===== src/rtl/button_press_gen.sv =====
// Emulates a bouncing active-low push button: one short or long press per start,
// with configurable contact bounce on both edges and a released quiet gap afterwards.
module button_press_gen #(
   parameter int unsigned MAX        = 50_000_000,
   parameter int unsigned SHORT_CYC  = MAX / 4,
   parameter int unsigned LONG_CYC   = 2 * MAX,
   parameter int unsigned GAP_CYC    = MAX / 10,
   parameter int unsigned BOUNCE_CYC = 1000,
   parameter int unsigned BOUNCE_N   = 4
) (
   input  logic       clk,
   input  logic       reset,
   input  logic       start,
   input  logic [1:0] kind,
   input  logic       abort,
   output logic       button,
   output logic       busy,
   output logic       done,
   output logic       err
);

   typedef enum logic [2:0] {
      IDLE,
      BOUNCE_IN,
      HOLD,
      BOUNCE_OUT,
      GAP
   } state_t;

   localparam logic [31:0] BOUNCE_LAST = 32'(BOUNCE_CYC) - 32'd1;
   localparam logic [31:0] TOGGLE_LAST = 32'(BOUNCE_N) - 32'd1;
   localparam logic [31:0] SHORT_LAST  = 32'(SHORT_CYC) - 32'd1;
   localparam logic [31:0] LONG_LAST   = 32'(LONG_CYC) - 32'd1;
   localparam logic [31:0] GAP_LAST    = 32'(GAP_CYC) - 32'd1;

   state_t      state;
   logic [31:0] count;
   logic [31:0] toggles;
   logic [1:0]  kind_q;
   logic [31:0] hold_last;

   assign hold_last = (kind_q == 2'd2) ? LONG_LAST : SHORT_LAST;

   // NOTE: every register below is assigned with <= so all of them update from
   // the same pre-edge values; blocking writes here would create ordering races.
   always_ff @(posedge clk or posedge reset) begin
      if (reset) begin
         state   <= IDLE;
         count   <= '0;
         toggles <= '0;
         kind_q  <= '0;
         button  <= 1'b1;
         busy    <= 1'b0;
         done    <= 1'b0;
         err     <= 1'b0;
      end else begin
         done <= 1'b0;
         err  <= 1'b0;
         // Abort outranks every in-flight transition, including the final gap cycle.
         if (state != IDLE && abort) begin
            state   <= IDLE;
            count   <= '0;
            toggles <= '0;
            button  <= 1'b1;
            busy    <= 1'b0;
         end else begin
            unique case (state)
               IDLE: begin
                  if (start && !done) begin
                     if (kind == 2'd1 || kind == 2'd2) begin
                        kind_q  <= kind;
                        busy    <= 1'b1;
                        button  <= 1'b0;
                        count   <= '0;
                        toggles <= '0;
                        state   <= (BOUNCE_N == 0) ? HOLD : BOUNCE_IN;
                     end else begin
                        err <= 1'b1;
                     end
                  end
               end

               BOUNCE_IN: begin
                  if (count == BOUNCE_LAST) begin
                     button <= ~button;
                     count  <= '0;
                     if (toggles == TOGGLE_LAST) begin
                        toggles <= '0;
                        state   <= HOLD;
                     end else begin
                        toggles <= toggles + 32'd1;
                     end
                  end else begin
                     count <= count + 32'd1;
                  end
               end

               HOLD: begin
                  if (count == hold_last) begin
                     button <= 1'b1;
                     count  <= '0;
                     state  <= (BOUNCE_N == 0) ? GAP : BOUNCE_OUT;
                  end else begin
                     count <= count + 32'd1;
                  end
               end

               BOUNCE_OUT: begin
                  if (count == BOUNCE_LAST) begin
                     button <= ~button;
                     count  <= '0;
                     if (toggles == TOGGLE_LAST) begin
                        toggles <= '0;
                        state   <= GAP;
                     end else begin
                        toggles <= toggles + 32'd1;
                     end
                  end else begin
                     count <= count + 32'd1;
                  end
               end

               GAP: begin
                  if (count == GAP_LAST) begin
                     done  <= 1'b1;
                     busy  <= 1'b0;
                     count <= '0;
                     state <= IDLE;
                  end else begin
                     count <= count + 32'd1;
                  end
               end

               default: state <= IDLE;
            endcase
         end
      end
   end

endmodule


===== config.mk =====
export PLATFORM = asap7
export DESIGN_NAME = button_press_gen
export DESIGN_NICKNAME = d
export VERILOG_FILES = /design/src/rtl/button_press_gen.sv
export SDC_FILE = /design/constraint.sdc
export NUM_CORES = 1
export LEC_CHECK = 0
export ABC_CLOCK_PERIOD_IN_PS = 860
export BUFFER_PORTS_ARGS = -buffer_cell BUFx2_ASAP7_75t_R
export CAP_MARGIN = 30
export CORE_MARGIN = 1.2
export CORE_UTILIZATION = 37
export CORNER = TC
export CTS_CLUSTER_DIAMETER = 15
export DETAILED_ROUTE_END_ITERATION = 16
export MAX_ROUTING_LAYER = M5
export PLACE_DENSITY_LB_ADDON = 0.05
export RECOVER_POWER = 50
export SETUP_SLACK_MARGIN = 15.0
export SYNTH_ARGS = -nofsm -noshare
export SYNTH_HDL_FRONTEND = slang
export SYNTH_SLANG_ARGS = --single-unit

===== constraint.sdc =====
# times in ps, capacitances in fF
create_clock -name clk -period 860 [get_ports clk]
set_clock_uncertainty 5 [all_clocks]
set_input_delay 172 -clock clk [delete_from_list [all_inputs] [get_ports clk]]
set_output_delay 172 -clock clk [all_outputs]
set_load 5 [all_outputs]

* Yosys cells after proc, flatten, opt, wreduce, memory -nomap -nowiden
Cells that the tools add are included.
Storage, ports and cells: register bits 73, input port bits 6, output and inout bits 4, logic and storage cells 89
Operators by class: $add $sub $neg 2, equality and inequality tests 20, mux-type cells 40, bitwise operators 2, reductions and logical operators 17
Operators by type and width (number):
- two-way mux 32 bit | 9
- case mux 32 bit (4 select lines) | 1
- adder 32 x 1 -> 32 bit (second input constant) | 2
- case mux 32 bit (2 select lines) | 1
- == test 32 x 10 -> 1 bit (second input constant) | 1
- == test 32 x 2 -> 1 bit (second input constant) | 1
- == test 32 x 23 -> 1 bit (second input constant) | 1
- == test 32 x 27 -> 1 bit | 1
- two-way mux 27 bit | 1
- two-way mux 3 bit | 9
- inequality test 3 bit (second input constant) | 8
- two-way mux 1 bit | 16
- case mux 3 bit (5 select lines) | 1
- AND reduction 4 bit | 3
- nonzero test 3 bit | 3
- AND reduction 8 bit | 1
- == test 3 x 2 -> 1 bit (second input constant) | 2
- AND reduction 5 bit | 1
- nonzero test 5 bit | 1
- == test 2 bit (second input constant) | 2
- nonzero test 4 bit | 1
- == test 3 x 1 -> 1 bit (second input constant) | 1
- == test 3 bit (second input constant) | 1
- zero test 3 bit | 1
- other kinds (10) | 12

* Longest topological paths before layout
Gate-level depths: netlist of the first run.
depth in word-level cells 6, gate-level depth with buffers 9, depth with buffers taken out 7

* Worst setup path before layout of the first run
No wires, ideal clock.
kind input to register, start input kind[1], end register count[26], library setup time 18.5 ps, data arrival time 429.8 ps, data required time 836.5 ps, slack 406.7 ps, cell stages on the path 8, path buffers 1, cells stage by stage XNOR2x2 > OA21x2 > OR3x2 > OR2x2 > BUFx6f > OR5x1 > XOR2x2 > AND2x4
On the way: longest elaborated chain between the ends 4, elaborated cells on any way between the ends 5, those cells by class eq/ne: 3; reduce/logical: 2
Ends and longest elaborated chain:
- start: declaration | line 14 | input logic [1:0] kind,
- == test 2 x 1 -> 1 bit / == test 2 bit (equally long branches) | line 70 | if (kind == 2'd1 || kind == 2'd2) begin
- logical OR 1 bit * | line 70
- inequality test 3 bit (no line) *
- AND reduction 3 bit (no line) *
- end signal: assignment | line 94 | count <= count + 32'd1;
- end signal: assignment | line 104 | count <= count + 32'd1;
- end signal: assignment | line 119 | count <= count + 32'd1;
- end: declaration | line 37 | logic [31:0] count;
Mark *: on every way between the ends. The rest lies on a longest branch, timed or not. A chain may end at the register's enable or synchronous reset.

* Worst setup path after layout of the first run
start register count[8], end register count[29]
On the way: longest elaborated chain between the ends 4, elaborated cells on any way between the ends 9, those cells by class add/sub: 1; eq/ne: 3; mux: 5
Ends and longest elaborated chain:
- adder 32 x 1 -> 32 bit, or another cell as far along
- two-way mux 32 bit, on equally long branches
- case mux 32 bit (4 select lines) * | line 67 | unique case (state)
- two-way mux 32 bit * | line 60 | if (state != IDLE && abort) begin
Marks and branches as above.

==> results.json, run 1 <==
{
  "outcome": "complete, no violations",
  "fin_area_um2": 69.1,
  "synth.yosys.warnings": 1,
  "cts.hold.buffers_added": 0,
  "net-switching-power_w": 0.000111,
  "htreeDepth": 3,
  "worst_setup_hold_path_clk_slew_ps": 27,
  "numCtsBuffers": 9,
  "internal_power_w": 0.000130,
  "insertion_delay_ps": 66,
  "worstMarginPinSlew_ps": 244,
  "postCtsSetupRepairBufs": 0,
  "remaining_drc_errors": 0,
  "stdcell_count": 607,
  "via_count": 4177,
  "design.die.area_um2": 238,
  "fmax_mhz": 2100,
  "power.static_leakage_nw": 49.0,
  "design.core.area_um2": 164,
  "synth.lib_cells_used.distinct": 35,
  "power_frac_seq": 0.333,
  "most-common-layout-cells": "DFFASRHQNx1_ASAP7_75t_R, TIEHIx1_ASAP7_75t_R, INVx1_ASAP7_75t_R",
  "worst-r2r-setup-slack_ps": 384,
  "clock_sinks": 73,
  "hold_violations": 0,
  "num-nets-final": 514,
  "netlist.area_leader.share": 0.441,
  "power.share.combinational": 0.379,
  "dpl.hpwl_um": 854,
  "synthDominantAreaCellType": "DFFASRHQNx1_ASAP7_75t_R",
  "grt_pass1_wl_um": 1930,
  "irDropWorstVdd_mv": 1.19,
  "first_iter_violations": 101,
  "std_cell_rows": 47,
  "final_critical_path_share_of_the_clock_period": 0.553,
  "start_util": 0.381,
  "post_synth_instance_area_um2": 62.7,
  "setup_violations": 0,
  "unrepaired_setup_endpoints_after_global_routing": "false",
  "synth_simple_gate_area_frac": 0.314,
  "synth-compound-area-share": 0.129,
  "cts_tree": "built",
  "power.clock.fraction": 0.288,
  "synth.top_cells.by_area": "DFFASRHQNx1_ASAP7_75t_R, OR3x1_ASAP7_75t_R, AND3x1_ASAP7_75t_R, OAI21x1_ASAP7_75t_R, AND2x2_ASAP7_75t_R",
  "worst-path-max-fanout": 26,
  "critPathArrivalTime_ps": 531,
  "ys_async_sr_fraction": 1.00,
  "die_width_um": 15.4,
  "timing_worst_setup_path_type": "flop to flop",
  "boundaryPins": 10,
  "yosys.area_share.xor_xnor": 0.0563,
  "drt_pass1_iterations": 6,
  "cts_root_buf": "BUFx4_ASAP7_75t_R",
  "routabilityCongestion": 0.586,
  "global_route.usage.total": 0.0812,
  "place.detailed.instances": 591,
  "placedInstanceArea_um2": 67.4,
  "final_antenna_net_count": 0,
  "drive_above_1_share": 0.228,
  "slew_headroom": 0.238,
  "drt-total-wl_um": 1200,
  "seq_area_frac_synth": 0.441,
  "required_ps": 915,
  "wire_per_inst_um": 1.98,
  "final_max_slew_viol_count": 0,
  "die_span_y_um": 15.4,
  "post_synth_inst_count": 435,
  "areaGrowthSynthToFinish_pct": 10.3,
  "setup.worst_path.start_class": "flop",
  "finalSetupTns_ps": 0,
  "antennaDiodeCount": 0,
  "clk_path_buf_depth": 2,
  "power.density_cell_area_nw_per_um2": 3490,
  "post_cts_resize_count": 0,
  "syn_area_per_cell_um2": 0.144,
  "power.switching_fraction": 0.460,
  "synth.ff_latch_count": 73,
  "grt_start_max_net_pins": 56,
  "grt_pass1_vias": 3870,
  "ys.flop_type": "DFFASRHQNx1_ASAP7_75t_R",
  "grt_overflow_total": 0,
  "drv.max_cap_violation_count": 0,
  "synth_comb_area_leader": "simple AND/OR/NAND/NOR gates",
  "drt-vias-per-instance": 6.88,
  "port_buffers": 9,
  "yosys.area_share.adder": 0,
  "hold_path_class": "flop to flop",
  "setup.worst_path.end_class": "flop",
  "period_needed_ps": 476
}
flip-flops by register name (all words and copies together), names as in the netlist:
signal and cells:
toggles 32, busy 1, count 32, button 1, done 1, state 3, kind_q 2, err 1
synth_stat cells, types with 2 or more instances:
master / instances
AND3x1_ASAP7_75t_R: 37
AOI211x1_ASAP7_75t_R: 2
DFFASRHQNx1_ASAP7_75t_R: 73
BUFx6f_ASAP7_75t_R: 3
OA21x2_ASAP7_75t_R: 6
AND4x1_ASAP7_75t_R: 17
AO32x1_ASAP7_75t_R: 3
AOI21x1_ASAP7_75t_R: 6
OR3x1_ASAP7_75t_R: 38
AND5x1_ASAP7_75t_R: 8
OR2x2_ASAP7_75t_R: 17
AND3x2_ASAP7_75t_R: 4
NOR2x1_ASAP7_75t_R: 14
XNOR2x2_ASAP7_75t_R: 10
AO21x1_ASAP7_75t_R: 15
OR5x1_ASAP7_75t_R: 11
OR4x1_ASAP7_75t_R: 12
BUFx3_ASAP7_75t_R: 3
NOR3x1_ASAP7_75t_R: 3
AND2x2_ASAP7_75t_R: 25
OAI21x1_ASAP7_75t_R: 23
OA211x2_ASAP7_75t_R: 13
XOR2x2_ASAP7_75t_R: 12
BUFx2_ASAP7_75t_R: 13
INVx1_ASAP7_75t_R: 39
NAND2x1_ASAP7_75t_R: 19
power groups by stage:
stage	Sequential [W]	Clock [W]	Combinational, W
after floorplan	0.0000796	0	0.0000849
after global placement	0.0000824	0	0.0000920
after detailed placement	0.0000825	0	0.0000922
after CTS	0.0000804	0.0000714	0.0000924
after global routing	0.0000809	0.0000747	0.0000966
final	0.0000802	0.0000695	0.0000912
metal layers:
layer  track usage  wire length (um)
M6               -                 0
M4          0.0216                54
M7               -                 0
M2           0.134               488
M5          0.0150                23
M3           0.132               638
critical path: stages, from the launching register on:
cell and delay (ps):
DFFASRHQNx1_ASAP7_75t_R 85, NOR2x1_ASAP7_75t_R 26, AND5x1_ASAP7_75t_R 44, AND4x1_ASAP7_75t_R 44
AOI21x1_ASAP7_75t_R 30, OR3x1_ASAP7_75t_R 55, AO21x1_ASAP7_75t_R 92, OA211x2_ASAP7_75t_R 81
metrics by stage:
step / total power, W / hold slack [ps] / worst slack, ps / util
2_1_floorplan: 0.000165 / 53.8 / 404 / -
3_3_place_gp: 0.000174 / 57.6 / 353 / 0.410
3_5_place_dp: 0.000175 / 57.7 / 348 / 0.410
4_1_cts: 0.000244 / 56.7 / 383 / 0.420
5_1_grt: 0.000252 / 58.0 / 367 / 0.420
6_report: 0.000241 / 56.3 / 384 / 0.420
cells by family (layout without fill, tap and decap cells):
logic type	count (synthesis)	after routing
buf+inv	59	65
simple gates	209	209
compound gates	71	71
flops	73	73
other cells	1	73
xor+xnor	22	22
final timing paths:
kind                                        start                      to  cells after the start
max                          count[8]$_DFFE_PP0P_   count[29]$_DFFE_PP0P_                      7
max in group asynchronous                   reset      button$_DFFE_PP1P_                      3
min reg2reg                toggles[9]$_DFFE_PP0P_  toggles[9]$_DFFE_PP0P_                      1
min                        toggles[9]$_DFFE_PP0P_  toggles[9]$_DFFE_PP0P_                      1
max reg2reg                  count[8]$_DFFE_PP0P_   count[29]$_DFFE_PP0P_                      7
min in group asynchronous                   reset   count[30]$_DFFE_PP0P_                      2
cell type report:
cell class                      count  area (um2)
Tie cell                           73        3.19
Clock buffer                       10        1.12
Timing Repair Buffer               10       0.729
Clock inverter                      6       0.612
Tap cell                           94        2.74
Sequential cell                    73        27.7
Fill cell                         835        95.3
Inverter                           39        1.71
Multi-Input combinational cell    302        31.3
Power figures use the tool's default switching activity.
==> inputs of run 2 (changes only) <==
--- a/config.mk
+++ b/config.mk
@@ -5,7 +5,7 @@
 export SDC_FILE = /design/constraint.sdc
 export NUM_CORES = 1
 export LEC_CHECK = 0
-export ABC_CLOCK_PERIOD_IN_PS = 860
+export ABC_CLOCK_PERIOD_IN_PS = 485
 export BUFFER_PORTS_ARGS = -buffer_cell BUFx2_ASAP7_75t_R
 export CAP_MARGIN = 30
 export CORE_MARGIN = 1.2
==> constraint.sdc (replaced) <==
# times in ps, capacitances in fF
create_clock -name clk -period 485 [get_ports clk]
set_clock_uncertainty 5 [all_clocks]
set_input_delay 97 -clock clk [delete_from_list [all_inputs] [get_ports clk]]
set_output_delay 97 -clock clk [all_outputs]
set_load 5 [all_outputs]
==> results.json, run 2 (synthesis gave the netlist of run 1 again) <==
{
  "outcome": "complete, but fails checks",
  "violations": "slew limit",
  "placedInstanceArea_um2": 68.1,
  "global_route.usage.total": 0.0827,
  "grt_pass1_wl_um": 1970,
  "cts.hold.buffers_added": 0,
  "drt_pass1_iterations": 4,
  "worstMarginPinSlew_ps": 338,
  "final_antenna_net_count": 0,
  "worst-r2r-setup-slack_ps": 56,
  "critPathArrivalTime_ps": 471,
  "clock_sinks": 73,
  "required_ps": 528,
  "drv.max_cap_violation_count": 0,
  "hold_path_class": "input port to flop",
  "final_max_slew_viol_count": 40,
  "power.density_cell_area_nw_per_um2": 6320,
  "power.static_leakage_nw": 50.1,
  "net-switching-power_w": 0.000189,
  "power_frac_seq": 0.323,
  "cpLargestDelayFamily": "simple AND/OR/NAND/NOR gates",
  "num-nets-final": 520,
  "boundaryPins": 10,
  "slew_headroom": -0.0573,
  "port_buffers": 9,
  "remaining_drc_errors": 0,
  "grt_overflow_total": 0,
  "dpl.hpwl_um": 871,
  "period_needed_ps": 429,
  "fin_area_um2": 69.7,
  "drive_above_1_share": 0.236,
  "postLayoutSetupSlackWorst_ps": 56.5,
  "finalSetupTns_ps": 0,
  "worst_r2r_startpoint": "toggles[6]$_DFFE_PP0P_",
  "post_cts_resize_count": 0,
  "hold_crit_endpoint": "err$_DFF_PP0_",
  "cp_cell_sequence": "OR4x1 > OR5x1 > OR5x1 > OR4x1 > BUFx3 > OAI21x1 > OA211x2",
  "design.die.area_um2": 238,
  "routabilityCongestion": 0.599,
  "hold_slack_ps": 46.3,
  "start_util": 0.381,
  "slowest_stage": "DFFASRHQNx1_ASAP7_75t_R",
  "clk_path_buf_depth": 2,
  "power.share.combinational": 0.389,
  "internal_power_w": 0.000251,
  "timing_worst_setup_path_type": "flop to flop",
  "die_width_um": 15.4,
  "unrepaired_setup_endpoints_after_global_routing": "false",
  "fmax_mhz": 2330,
  "grt_pass1_vias": 3912,
  "irDropWorstVdd_mv": 1.83,
  "power.clock.fraction": 0.288,
  "via_count": 4211,
  "setup_violations": 0,
  "top_regs": "count (32), toggles (32), state (3)",
  "holdPathStages": 2,
  "setup.worst_path.end_class": "flop",
  "worstRegToRegCells": 7,
  "power.switching_fraction": 0.430,
  "final.fill_count": 872,
  "placement.setup.worst_slack_ps": 63.6,
  "crit_buf_inv": 1,
  "antennaDiodeCount": 0,
  "grt_start_max_net_pins": 40,
  "std_cell_rows": 47,
  "worst-path-max-fanout": 12,
  "insertion_delay_ps": 65,
  "most-common-layout-cells": "DFFASRHQNx1_ASAP7_75t_R, TIEHIx1_ASAP7_75t_R, INVx1_ASAP7_75t_R",
  "first_iter_violations": 132,
  "hp-start": "start",
  "critical-path-max-stage-delay_ps": 79,
  "postCtsSetupRepairBufs": 0,
  "htreeDepth": 3,
  "drt-total-wl_um": 1210,
  "areaGrowthSynthToFinish_pct": 11.3,
  "hold_violations": 0,
  "design.core.area_um2": 164,
  "critical_path.reg2reg.endpoint": "toggles[28]$_DFFE_PP0P_",
  "cts_root_buf": "BUFx4_ASAP7_75t_R",
  "wire_per_inst_um": 1.98,
  "final_critical_path_share_of_the_clock_period": 0.884,
  "worst_setup_hold_path_clk_slew_ps": 25,
  "numCtsBuffers": 9,
  "drt-vias-per-instance": 6.88,
  "setup.worst_path.start_class": "flop",
  "post-layout-total-power_w": 0.000440,
  "cts_tree": "built",
  "die_span_y_um": 15.4
}
[run 2: area by class of cell]
class / count / area, um2 / area share
Multi-Input combinational cell: 302 / 31.3 / 0.450
Sequential cell: 73 / 27.7 / 0.397
Tie cell: 73 / 3.19 / 0.0458
Tap cell: 94 / 2.74 / 0.0393
Inverter: 39 / 1.71 / 0.0245
Clock buffer: 12 / 1.50 / 0.0215
Timing Repair Buffer: 16 / 1.31 / 0.0188
Clock inverter: 3 / 0.262 / 0.00376
[run 2: worst max-delay path by stage]
stage,startpoint,to,slack (ps),cells past startpoint
detailed placement,toggles[6]$_DFFE_PP0P_,toggles[27]$_DFFE_PP0P_,64,7
finish,toggles[6]$_DFFE_PP0P_,toggles[28]$_DFFE_PP0P_,56,7
global route,toggles[6]$_DFFE_PP0P_,toggles[26]$_DFFE_PP0P_,49,7
global placement,toggles[6]$_DFFE_PP0P_,toggles[24]$_DFFE_PP0P_,68,7
CTS,toggles[6]$_DFFE_PP0P_,toggles[27]$_DFFE_PP0P_,60,7
floorplan,count[0]$_DFFE_PP0P_,count[26]$_DFFE_PP0P_,88,9
[run 2: metrics by stage]
stage               std cells  utilization
floorplan                 507            -
global placement          597        0.414
detailed placement        597        0.414
CTS                       612        0.425
global route              612        0.424
finish                    612        0.424
[run 2: routing by layer]
metal  vias to the layer above  track usage  wire length (um)
M7                           -            -                 0
M5                           0       0.0225                32
M4                          27       0.0130                47
M6                           0            -                 0
M1                        1630            -                 -
M2                        2413        0.134               489
M3                         141        0.138               645
[run 2: power by group through the flow]
stage	Combinational, W	Clock [W]	Sequential [W]
after floorplan	0.000151	0	0.000141
final	0.000171	0.000127	0.000142
after global routing	0.000182	0.000135	0.000143
after detailed placement	0.000173	0	0.000146
after global placement	0.000173	0	0.000146
after CTS	0.000174	0.000130	0.000142
==> inputs of run 3 (changes only) <==
--- a/config.mk
+++ b/config.mk
@@ -15,7 +15,6 @@
 export DETAILED_ROUTE_END_ITERATION = 16
 export MAX_ROUTING_LAYER = M5
 export PLACE_DENSITY_LB_ADDON = 0.05
-export RECOVER_POWER = 50
 export SETUP_SLACK_MARGIN = 15.0
 export SYNTH_ARGS = -nofsm -noshare
 export SYNTH_HDL_FRONTEND = slang
==> results.json, run 3 (synthesis gave the netlist of run 1 again) <==
{
  "fmax_mhz": 2330,
  "worstMarginPinSlew_ps": 182,
  "via_count": 4211,
  "drive_above_1_share": 0.237,
  "worst-path-max-fanout": 12,
  "power.density_cell_area_nw_per_um2": 6310,
  "critPathArrivalTime_ps": 471,
  "setup_violations": 0,
  "slowest_stage": "DFFASRHQNx1_ASAP7_75t_R",
  "final.fill_count": 872,
  "internal_power_w": 0.000251,
  "routabilityCongestion": 0.599,
  "first_iter_violations": 132,
  "period_needed_ps": 428,
  "cts_tree": "built",
  "power.static_leakage_nw": 50.2,
  "power.share.combinational": 0.390,
  "drv.max_cap_violation_count": 0,
  "grt_pass1_vias": 3912,
  "power.switching_fraction": 0.430,
  "most-common-layout-cells": "DFFASRHQNx1_ASAP7_75t_R, TIEHIx1_ASAP7_75t_R, INVx1_ASAP7_75t_R, OR3x1_ASAP7_75t_R, AND3x1_ASAP7_75t_R",
  "hold_crit_endpoint": "err$_DFF_PP0_",
  "drt-vias-per-instance": 6.88,
  "final_max_slew_viol_count": 0,
  "timing_worst_setup_path_type": "flop to flop",
  "dpl.hpwl_um": 871,
  "power.clock.fraction": 0.288,
  "hold_path_class": "input port to flop",
  "grt_start_max_net_pins": 40,
  "design.die.area_um2": 238,
  "worst-r2r-setup-slack_ps": 57,
  "htreeDepth": 3,
  "setup.worst_path.end_class": "flop",
  "port_buffers": 9,
  "grt_pass1_wl_um": 1970,
  "drt_pass1_iterations": 4,
  "area_of_the_multi_input_gates_um2": 31.3,
  "unrepaired_setup_endpoints_after_global_routing": "false",
  "finalSetupTns_ps": 0,
  "worstRegToRegCells": 7,
  "grt_overflow_total": 0,
  "critical-path-max-stage-delay_ps": 79,
  "design.core.area_um2": 164,
  "hp-start": "start",
  "post_cts_resize_count": 0,
  "worst_r2r_startpoint": "toggles[6]$_DFFE_PP0P_",
  "areaGrowthSynthToFinish_pct": 11.4,
  "num-nets-final": 520,
  "global_route.usage.total": 0.0827,
  "die_width_um": 15.4,
  "setup.worst_path.start_class": "flop",
  "top_regs": "count (32), toggles (32), state (3)",
  "cp_cell_sequence": "OR4x1 > OR5x1 > OR5x1 > OR4x1 > BUFx3 > OAI21x1 > OA211x2",
  "power_frac_seq": 0.323,
  "clock_sinks": 73,
  "irDropWorstVdd_mv": 1.83,
  "required_ps": 528,
  "clk_path_buf_depth": 2,
  "net-switching-power_w": 0.000189,
  "start_util": 0.381,
  "worst_setup_hold_path_clk_slew_ps": 25,
  "slew_headroom": 0.430,
  "seqCellArea_um2": 27.7,
  "insertion_delay_ps": 65,
  "holdPathStages": 2,
  "critical_path.reg2reg.endpoint": "toggles[28]$_DFFE_PP0P_",
  "drt-total-wl_um": 1210,
  "hold_violations": 0,
  "outcome": "complete, no violations",
  "boundaryPins": 10,
  "postCtsSetupRepairBufs": 0,
  "final_antenna_net_count": 0,
  "wire_per_inst_um": 1.98,
  "fin_area_um2": 69.8,
  "placedInstanceArea_um2": 68.1,
  "numCtsBuffers": 9,
  "final_critical_path_share_of_the_clock_period": 0.884,
  "std_cell_rows": 47,
  "antennaDiodeCount": 0,
  "cts_root_buf": "BUFx4_ASAP7_75t_R",
  "remaining_drc_errors": 0,
  "die_span_y_um": 15.4,
  "cts.hold.buffers_added": 0
}
## run 3: how the worst max path moves through the flow
stage	startpoint	to	cells after the start
final	toggles[6]$_DFFE_PP0P_	toggles[28]$_DFFE_PP0P_	7
after global routing	toggles[6]$_DFFE_PP0P_	toggles[26]$_DFFE_PP0P_	7
after CTS	toggles[6]$_DFFE_PP0P_	toggles[27]$_DFFE_PP0P_	7
after detailed placement	toggles[6]$_DFFE_PP0P_	toggles[27]$_DFFE_PP0P_	7
after global placement	toggles[6]$_DFFE_PP0P_	toggles[24]$_DFFE_PP0P_	7
after floorplan	count[0]$_DFFE_PP0P_	count[26]$_DFFE_PP0P_	9
## run 3: final cells by class
class,instances,share of cell area
Clock inverter,3,0.00376
Tap cell,94,0.0393
Tie cell,73,0.0457
Timing Repair Buffer,16,0.0198
Sequential cell,73,0.396
Inverter,39,0.0246
Clock buffer,12,0.0215
Multi-Input combinational cell,302,0.449
## run 3: power groups by stage
| stage | logic [W] | clock network [W] | registers (W) |
|---|---|---|---|
| 3_3_place_gp | 0.000173 | 0 | 0.000146 |
| 3_5_place_dp | 0.000173 | 0 | 0.000146 |
| 2_1_floorplan | 0.000151 | 0 | 0.000141 |
| 4_1_cts | 0.000174 | 0.000130 | 0.000142 |
| 5_1_grt | 0.000183 | 0.000135 | 0.000143 |
| 6_report | 0.000172 | 0.000127 | 0.000142 |
## run 3: worst max-delay path, delay by kind of cell, from the launching register on
kind	cells	cell delay, ps
AOI/OAI and AO/OA	2	44
buffers and inverters	1	43
and+or+nand+nor	4	235
DFF	1	79
## run 3: per-layer routing
layer,global-route usage,vias up,wire [um]
M3,0.138,141,645
M5,0.0225,0,32
M4,0.0130,27,47
M7,-,-,0
M6,-,0,0
M2,0.134,2413,489
M1,-,1630,-
## run 3: per-stage QoR
| stage | util | setup WS, ps | total power (W) | hold slack [ps] | std cells |
|---|---|---|---|---|---|
| after floorplan | - | 87.7 | 0.000292 | 53.8 | 507 |
| after global placement | 0.414 | 67.7 | 0.000319 | 58.4 | 597 |
| after CTS | 0.425 | 60.2 | 0.000446 | 42.1 | 612 |
| final | 0.425 | 56.5 | 0.000441 | 46.3 | 612 |
| after global routing | 0.425 | 48.5 | 0.000461 | 40.8 | 612 |
| after detailed placement | 0.414 | 63.6 | 0.000319 | 58.4 | 597 |
